### config.mk
export PLATFORM = ihp-sg13g2
export DESIGN_NAME = usb_tx_pkt_ctrl
export DESIGN_NICKNAME = d
export VERILOG_FILES = /design/src/rtl/usb_tx_pkg.sv /design/src/rtl/usb_crc16.sv /design/src/rtl/usb_tx_pkt_ctrl.sv
export SDC_FILE = /design/constraint.sdc
export NUM_CORES = 1
export LEC_CHECK = 0
export BUFFER_PORTS_ARGS = -buffer_cell sg13g2_buf_2
export CAP_MARGIN = 20
export CORE_MARGIN = 20
export CORE_UTILIZATION = 57
export CTS_BUF_LIST = sg13g2_buf_4
export DETAILED_ROUTE_END_ITERATION = 10
export GPL_TIMING_DRIVEN = 0
export PLACE_DENSITY = 0.91
export RECOVER_POWER = 25
export SYNTH_ARGS = -nofsm -noshare
export SYNTH_HDL_FRONTEND = slang
export SYNTH_SLANG_ARGS = --single-unit
### constraint.sdc
create_clock -name clk -period 1.42 [get_ports clk]
set_input_delay 0.213 -clock clk [delete_from_list [all_inputs] [get_ports clk]]
set_output_delay 0.213 -clock clk [all_outputs]
set_load 0.03 [all_outputs]
### src/rtl/usb_tx_pkg.sv
`default_nettype none
// ============================================================================
// Module      : usb_tx_pkg
// Description : Shared types and constants for the USB full-speed TX path.
// Revision    : 1.0 - initial release
// ============================================================================
package usb_tx_pkg;

    typedef enum logic [3:0] {
        IDLE     = 4'd0,
        SYNC_LD  = 4'd1,
        SYNC     = 4'd2,
        PID_LD   = 4'd3,
        PID      = 4'd4,
        DATA_REQ = 4'd5,
        DATA_LD  = 4'd6,
        DATA     = 4'd7,
        CRC1_LD  = 4'd8,
        CRC1     = 4'd9,
        CRC2_LD  = 4'd10,
        CRC2     = 4'd11,
        EOP      = 4'd12,
        DONE     = 4'd13,
        ERR      = 4'd14
    } tx_state_t;

    localparam logic [3:0]  PID_DATA0    = 4'b0011;
    localparam logic [3:0]  PID_DATA1    = 4'b1011;
    localparam logic [3:0]  PID_ACK      = 4'b0010;
    localparam logic [3:0]  PID_NAK      = 4'b1010;
    localparam logic [3:0]  PID_STALL    = 4'b1110;

    localparam logic [15:0] CRC16_POLY_R = 16'hA001;
    localparam logic [15:0] CRC16_INIT   = 16'hFFFF;

    function automatic logic is_valid_pid(input logic [3:0] pid);
        return (pid == PID_DATA0) || (pid == PID_DATA1) || (pid == PID_ACK) ||
               (pid == PID_NAK)   || (pid == PID_STALL);
    endfunction

    function automatic logic is_data_pid(input logic [3:0] pid);
        return (pid == PID_DATA0) || (pid == PID_DATA1);
    endfunction

endpackage
`default_nettype wire

### src/rtl/usb_crc16.sv
`default_nettype none
// ============================================================================
// Module      : usb_crc16
// Description : Byte-wide USB CRC16 register (reflected form, LSB first).
// Revision    : 1.0 - initial release
// ============================================================================
module usb_crc16
    import usb_tx_pkg::*;
(
    input  logic        clk,
    input  logic        n_rst,
    input  logic        clear,
    input  logic        en,
    input  logic [7:0]  data,
    output logic [15:0] crc
);

    logic [15:0] r_crc;

    function automatic logic [15:0] crc_byte(input logic [15:0] c_in, input logic [7:0] d);
        logic [15:0] c;
        c = c_in;
        for (int i = 0; i < 8; i++) begin
            if (c[0] ^ d[i]) c = (c >> 1) ^ CRC16_POLY_R;
            else             c = c >> 1;
        end
        return c;
    endfunction

    always_ff @(posedge clk or negedge n_rst) begin
        if (!n_rst)     r_crc <= CRC16_INIT;
        else if (clear) r_crc <= CRC16_INIT;
        else if (en)    r_crc <= crc_byte(r_crc, data);
    end

    assign crc = r_crc;

endmodule
`default_nettype wire

### src/rtl/usb_tx_pkt_ctrl.sv
`default_nettype none
// ============================================================================
// Module      : usb_tx_pkt_ctrl
// Description : Sequences SYNC/PID/payload/CRC16/EOP into the TX shift register.
// Revision    : 1.0 - initial release
// ============================================================================
module usb_tx_pkt_ctrl
    import usb_tx_pkg::*;
#(
    parameter int         MAX_PAYLOAD = 64,
    parameter int         OCC_W       = 7,
    parameter logic [7:0] SYNC_BYTE   = 8'h80,
    parameter int         EOP_CYCLES  = 2
)(
    input  logic             clk,
    input  logic             n_rst,
    input  logic [3:0]       tx_packet,
    input  logic [7:0]       tx_packet_data,
    input  logic [OCC_W-1:0] buffer_occupancy,
    input  logic             byte_sent,
    output logic             load_enable,
    output logic [7:0]       parallel_in,
    output logic             get_tx_packet_data,
    output logic             enable_timer,
    output logic             tx_transfer_active,
    output logic             eop_flag,
    output logic             tx_error,
    output logic             tx_done
);

    localparam int CNT_W  = $clog2(MAX_PAYLOAD + 1);
    localparam int ECNT_W = $clog2(EOP_CYCLES + 1);

    tx_state_t         r_state;
    tx_state_t         w_next;
    logic [3:0]        r_pid;
    logic [CNT_W-1:0]  r_byte_cnt;
    logic [ECNT_W-1:0] r_eop_cnt;
    logic [15:0]       w_crc;
    logic              w_occ_empty;

    assign w_occ_empty = (buffer_occupancy == '0);

    usb_crc16 u_crc (
        .clk   (clk),
        .n_rst (n_rst),
        .clear (r_state == PID_LD),
        .en    (r_state == DATA_LD),
        .data  (tx_packet_data),
        .crc   (w_crc)
    );

    always_ff @(posedge clk or negedge n_rst) begin
        if (!n_rst) r_state <= IDLE;
        else        r_state <= w_next;
    end

    always_ff @(posedge clk or negedge n_rst) begin
        if (!n_rst) begin
            r_pid      <= '0;
            r_byte_cnt <= '0;
            r_eop_cnt  <= '0;
        end else begin
            if (r_state == IDLE && is_valid_pid(tx_packet))
                r_pid <= tx_packet;
            if (r_state == PID_LD)
                r_byte_cnt <= '0;
            else if (r_state == DATA_LD)
                r_byte_cnt <= r_byte_cnt + CNT_W'(1);
            // Counter is armed on entry so EOP lasts exactly EOP_CYCLES cycles.
            if (r_state != EOP && w_next == EOP)
                r_eop_cnt <= ECNT_W'(EOP_CYCLES - 1);
            else if (r_state == EOP && r_eop_cnt != '0)
                r_eop_cnt <= r_eop_cnt - ECNT_W'(1);
        end
    end

    always_comb begin
        w_next = r_state;
        unique case (r_state)
            IDLE: begin
                if (tx_packet != 4'd0)
                    w_next = is_valid_pid(tx_packet) ? SYNC_LD : ERR;
            end
            SYNC_LD:  w_next = SYNC;
            SYNC:     if (byte_sent) w_next = PID_LD;
            PID_LD:   w_next = PID;
            PID: begin
                if (byte_sent) begin
                    if (!is_data_pid(r_pid)) w_next = EOP;
                    else if (w_occ_empty)    w_next = CRC1_LD;
                    else                     w_next = DATA_REQ;
                end
            end
            DATA_REQ: w_next = DATA_LD;
            DATA_LD:  w_next = DATA;
            DATA: begin
                if (byte_sent) begin
                    if (w_occ_empty)                            w_next = CRC1_LD;
                    else if (r_byte_cnt == CNT_W'(MAX_PAYLOAD)) w_next = ERR;
                    else                                        w_next = DATA_REQ;
                end
            end
            CRC1_LD:  w_next = CRC1;
            CRC1:     if (byte_sent) w_next = CRC2_LD;
            CRC2_LD:  w_next = CRC2;
            CRC2:     if (byte_sent) w_next = EOP;
            EOP:      if (r_eop_cnt == '0) w_next = DONE;
            DONE:     w_next = IDLE;
            ERR:      w_next = IDLE;
            default:  w_next = IDLE;
        endcase
    end

    always_comb begin
        load_enable        = 1'b0;
        parallel_in        = 8'h00;
        get_tx_packet_data = 1'b0;
        enable_timer       = 1'b0;
        eop_flag           = 1'b0;
        tx_error           = 1'b0;
        tx_done            = 1'b0;
        tx_transfer_active = (r_state != IDLE);
        unique case (r_state)
            SYNC_LD:  begin load_enable = 1'b1; parallel_in = SYNC_BYTE;         end
            PID_LD:   begin load_enable = 1'b1; parallel_in = {~r_pid, r_pid};   end
            DATA_LD:  begin load_enable = 1'b1; parallel_in = tx_packet_data;    end
            CRC1_LD:  begin load_enable = 1'b1; parallel_in = ~w_crc[7:0];       end
            CRC2_LD:  begin load_enable = 1'b1; parallel_in = ~w_crc[15:8];      end
            DATA_REQ: get_tx_packet_data = 1'b1;
            SYNC, PID, DATA, CRC1, CRC2: enable_timer = 1'b1;
            EOP:      begin enable_timer = 1'b1; eop_flag = 1'b1; end
            DONE:     tx_done  = 1'b1;
            ERR:      tx_error = 1'b1;
            default:  ;
        endcase
    end

endmodule
`default_nettype wire

# Word level (Yosys, flattened, before mapping)
# Cells that the tools add are included.
classes:
  add_sub_neg: 2
  mul: 0
  div: 0
  n_lt_le_gt_ge: 0
  eq_ne: 24
  shift: 0
  n_mux: 48
  n_bitwise: 19
  reduce_logical: 18
op_table:
  columns: ["op", "n"]
  rows:
  - ["$mux W16", 24]
  - ["$pmux W4 S13", 1]
  - ["$eq A4 B4 Y1 const B", 12]
  - ["$mux W4", 12]
  - ["$pmux W8 S5", 1]
  - ["$not A2 Y3", 8]
  - ["$eq A4 B2 Y1 const B", 5]
  - ["$eq A4 B3 Y1 const B", 4]
  - ["$not A8 Y8", 2]
  - ["$mux W7", 2]
  - ["$reduce_bool A4 Y1", 2]
  - ["$xor A1 B1 Y1", 8]
  - ["$add A7 B1 Y7 const B", 1]
  - ["$eq A7 B7 Y1 const B", 1]
  - ["$logic_not A7 Y1", 1]
  - ["$mux W1", 6]
  - ["$reduce_bool A2 Y1", 3]
  - ["$reduce_or A6 Y1", 1]
  - ["$logic_or A1 B1 Y1", 5]
  - ["$reduce_or A5 Y1", 1]
  - ["$eq A4 B1 Y1 const B", 1]
  - ["$logic_not A4 Y1", 1]
  - ["$mux W2", 2]
  - ["$ne A4 B4 Y1 const B", 1]
  - ["4 further kinds", 6]
word_totals:
  register_bits: 33
  latchBits: 0
  mem_bits_rw: 0
  mem_bits_ro: 0
  in_bits: 22
  wordCells: 116
  n_memories: 0

# Logic depth before layout (Yosys ltp)
depth:
  ltp_word: 32
  depth_mapped: 8

# Modules after synthesis
# From an unflattened synthesis, not the netlist that was laid out.
hier_totals:
  hier_cells: 310
  area_unflattened_um2: 4325.2
modules_own_cells:
  columns: ["mod", "instances", "cells_per_inst", "area_per_inst_um2", "seq_area_each_um2"]
  rows:
  - ["usb_tx_pkt_ctrl", 1, 199, 2672.3, 832.8]
  - ["usb_crc16", 1, 111, 1652.9, 783.8]

# Worst setup path before layout
# No wires, ideal clock.
synth_timing:
  path_type: "register -> register"
  from: "reg r_state[1]"
  to: "reg r_eop_cnt[0]"
  setup_ps: 122
  arrival_time_ps: 1158
  t_required_ps: 1298
  path_slack_ps: 140
  path_stages_with_launch: 8
  n_path_buf: 1
  path_cell_list: "dfrbpq_1 > buf_4 > inv_1 > nand2_1 > nor2_1 > or4_1 > and4_1 > mux2_1"
synth_via:
  elab_chain_cells: 5
synth_lines:
  columns: ["element", "line", "source"]
  rows:
  - ["from (decl)", "usb_tx_pkt_ctrl.sv:34", "tx_state_t r_state;"]
  - ["from (signal assigned)", "usb_tx_pkt_ctrl.sv:55", "else r_state <= w_next;"]
  - ["$eq A4 B4 Y1, or another cell as far along", "usb_tx_pkt_ctrl.sv:80", "unique case (r_state)"]
  - ["$pmux W4 S13 *", "usb_tx_pkt_ctrl.sv:80", null]
  - ["net w_next[2]", "usb_tx_pkt_ctrl.sv:35", "tx_state_t w_next;"]
  - ["$eq A4 B4 Y1 *", "usb_tx_pkt_ctrl.sv:71", "if (r_state != EOP && w_next == EOP)"]
  - ["$logic_and A1 B1 Y1 *", "usb_tx_pkt_ctrl.sv:71", null]
  - ["$mux W2 / $reduce_bool A2 Y1 (equally long branches)", null, null]
  - ["to (signal assigned)", "usb_tx_pkt_ctrl.sv:72", "r_eop_cnt <= ECNT_W'(EOP_CYCLES - 1);"]
  - ["to (signal assigned)", "usb_tx_pkt_ctrl.sv:74", "r_eop_cnt <= r_eop_cnt - ECNT_W'(1);"]
  - ["to (decl)", "usb_tx_pkt_ctrl.sv:38", "logic [ECNT_W-1:0] r_eop_cnt;"]
# The timed path passes the listed nets; every way through them passes the cells marked *.
# A chain may end at the register's enable or synchronous reset.

# Worst setup path in the final report
layout_timing:
  from: "reg r_state[2]"
  to: "out parallel_in[0]"
layout_via:
  elab_chain_cells: 2
layout_lines:
  columns: ["element", "line", "source"]
  rows:
  - ["$eq A4 B4 Y1, or another cell as far along", "usb_tx_pkt_ctrl.sv:124", "unique case (r_state)"]
  - ["$pmux W8 S5 *", "usb_tx_pkt_ctrl.sv:124", null]
  - ["to (decl)", "usb_tx_pkt_ctrl.sv:22", "output logic [7:0] parallel_in,"]
# Mark *: on every way between the ends. The rest lies on a longest branch, timed or not.

==> out/metrics.csv <==
stage,metric,value,unit
timing,max-fanout violation count,0,
flow_run,max-cap violation count,0,
synthesis,Syn Area/Cell,14.9,um2
final_layout,P&R area growth vs syn,30.1,%
global_route,vias in the first global route,2005,
placement,I/O Buffers,35,
timing,Worst-Margin Slew,0.261,ns
synthesis,Gate Count Post-Synth,249,
clocking,Sink Count,33,
final_layout,ANT cells,0,
final_layout,final non-filler cell total,336,
global_route,initial antenna violation count,0,
synthesis,mapped cell area,3720,um2
detailed_routing,Via Count,2302,
timing,PnR worst setup slack,-0.0346,ns
timing,Final Hold Viols,0,
clocking,clk root buf,buf_4,
timing,Period minus WS final,1.45,ns
power,VDD IR max,0.00728,V
placement,Placer Congestion,0.556,
detailed_routing,WL Metal3,3820,um
detailed_routing,Remaining DRCs,0,
clocking,Clock Path Buffers,2,
synthesis,syn_nets,271,
floorplan,number of well taps,0,
clocking,Worst-Skew Late Latency,0.23,ns
synthesis,Yosys cell types,28,
power,P_leak,122,nW
global_route,Tot GR Track Use,0.0831,
detailed_routing,post-route ant nets,0,
synthesis,post-synthesis sequential area ratio,0.435,
critical_path,CP Data Arrival Time,1.24,ns
detailed_routing,Routed WL per cell,28.4,um
synthesis,synthesized flop and latch total,33,
detailed_routing,wire length on Metal2,4520,um
clocking,clock transition at the registers of the reported paths,0.05,ns
timing,Final setup violation count,2,
final_layout,fin nets,353,
detailed_routing,1st-pass router iterations,4,
critical_path,element type at the critical path end,output port,
outcome,status,"complete, but fails checks",
final_layout,most frequent cells in the layout,"buf_2, dfrbpq_1, buf_1",
final_layout,fillers,220,
floorplan,Die Wd,121,um
critical_path,CP Launch Type,flop,
synthesis,Synthesis Warnings,1,
final_layout,FF/Latch Area,1620,um2
hold_path,Hold Crit Class,in -> reg,
critical_path,worst r2r path cells,7,
timing,RSZ-0062 raised after global routing,yes,
outcome,failing checks,setup timing,
detailed_routing,Via density,6.85,
global_route,first-pass GRT wire length,13100,um
critical_path,critical setup path kind,reg -> out,
floorplan,I/O pin count,37,
detailed_routing,Metal4 wire length,1170,um
timing,part of the cycle the worst path needs,1.02,
detailed_routing,WL final,9540,um
critical_path,maximum fanout along the worst path,8,
detailed_routing,drt first-iter violations,249,
timing,setup TNS,-0.0365,ns
floorplan,starting density of the core,0.613,
placement,placed insts,298,
critical_path,CP required,1.21,ns
timing,Fmax,0.687,GHz
clocking,CTS buffer count,9,
placement,DP HPWL,6070,um
final_layout,"most common cell after layout, fill and taps aside",buf_2,
clocking,TritonCTS clock tree,built,
floorplan,die area,14600,um2
final_layout,Util after Layout,0.798,
timing,Layout Skew,0.0118,ns
clocking,H-tree depth,3,
hold_path,Hold Path Stages,2,
final_layout,footprint of the multi-input gates,1950,um2
floorplan,die height,121,um
global_route,grt ovf,0,
power,Pwr Density,1040,nW/um2
timing,worst relative slew slack,0.896,
floorplan,core area,6060,um2
floorplan,# rows,20,
global_route,largest net degree at the start of global routing,9,
timing,pins over their slew limit,0,
timing,WHS,0.199,ns
final_layout,ratio of cells with drive above 1 in the final layout,0.253,
## power breakdown
group          total [mW]  internal, mW  switching, mW
clock               0.496         0.247          0.249
combinational        2.61          1.18           1.43
sequential           1.92          1.73          0.191
## registers in the layout, summed over array words and instances (netlist names)
register,flops
r_eop_cnt,2
u_crc.crc,16
r_state,4
r_pid,4
r_byte_cnt,7
## stage by stage
stage / power [mW] / worst slack [ns] / area [um2]
after global routing: 5.25 / -0.0774 / 4840
final: 5.02 / -0.0346 / 4840
after global placement: 3.68 / -0.100 / 4030
after CTS: 4.47 / 0.0195 / 4500
after detailed placement: 3.80 / -0.364 / 4140
after floorplan: 3.24 / 0.140 / 3720
## cells in the mapped netlist, drive strengths merged
| cell | instances | area share |
|---|---|---|
| buf | 9 | 0.023 |
| nor2b | 1 | 0.0024 |
| o21ai | 13 | 0.032 |
| or4 | 1 | 0.0039 |
| nand3b | 1 | 0.0034 |
| nor3 | 4 | 0.012 |
| or3 | 2 | 0.0068 |
| nand4 | 1 | 0.0029 |
| nand2 | 31 | 0.061 |
| a21oi | 16 | 0.039 |
| xor2 | 8 | 0.031 |
| dfrbpq | 33 | 0.44 |
| a22oi | 28 | 0.082 |
| mux2 | 3 | 0.015 |
| inv | 23 | 0.034 |
| nor4 | 2 | 0.0059 |
| xnor2 | 23 | 0.090 |
| nand3 | 8 | 0.020 |
| and2 | 4 | 0.0098 |
| nor2 | 25 | 0.051 |
| nand2b | 7 | 0.019 |
| a221oi | 3 | 0.012 |
| and4 | 3 | 0.012 |
## metal layers
layer	track usage	part of all wire	vias up
Metal2	0.216	0.47	1035
Metal1	-	-	1051
Metal5	0	0.0033	-
Metal4	0.00431	0.12	11
Metal3	0.124	0.40	205
## repair_timing
item | in CTS | in global routing
hold buffers | 0 | 0
gates resized for setup | 28 | 34
endpoints found under the setup margin | 30 | 17
pin swaps | 5 | 13
setup buffers | 7 | 17
## worst max-delay path, cell delays in order (launching register included)
cell and delay [ns]:
dfrbpq_2 0.22, buf_2 0.09, buf_4 0.10, nor3_2 0.15
buf_2 0.14, buf_8 0.08, a22oi_1 0.07, nand2_1 0.07
buf_8 0.09
## layout make-up
class	count	share of cell area
multi-input combinational	184	0.403
sequential	33	0.335
timing repair buffer	72	0.180
clock buffer	9	0.0270
inverter	23	0.0266
buffer	8	0.0203
clock inverter	7	0.00788
## path summary, 6_finish.rpt
path	from	end	slack, ns
max in group asynchronous	n_rst	r_byte_cnt[2]	0.66
worst min register to register	r_eop_cnt[1]	r_eop_cnt[1]	0.28
worst max-delay path	r_state[2]	parallel_in[0]	-0.03
min in group asynchronous	n_rst	u_crc.crc[9]	0.35
worst max register to register	u_crc.crc[4]	u_crc.crc[15]	0
worst min-delay path	tx_packet[3]	r_pid[3]	0.20
## cell families (layout without fill, tap and decap cells)
family          after synthesis  in the layout  synth area share
xor+xnor                     31             31             0.121
simple gates                 90             90             0.208
compound gates               60             60             0.164
flops                        33             33             0.435
buf+inv                      32            119            0.0567
mux                           3              3            0.0147
No activity file was read; power rests on OpenSTA's default activity.
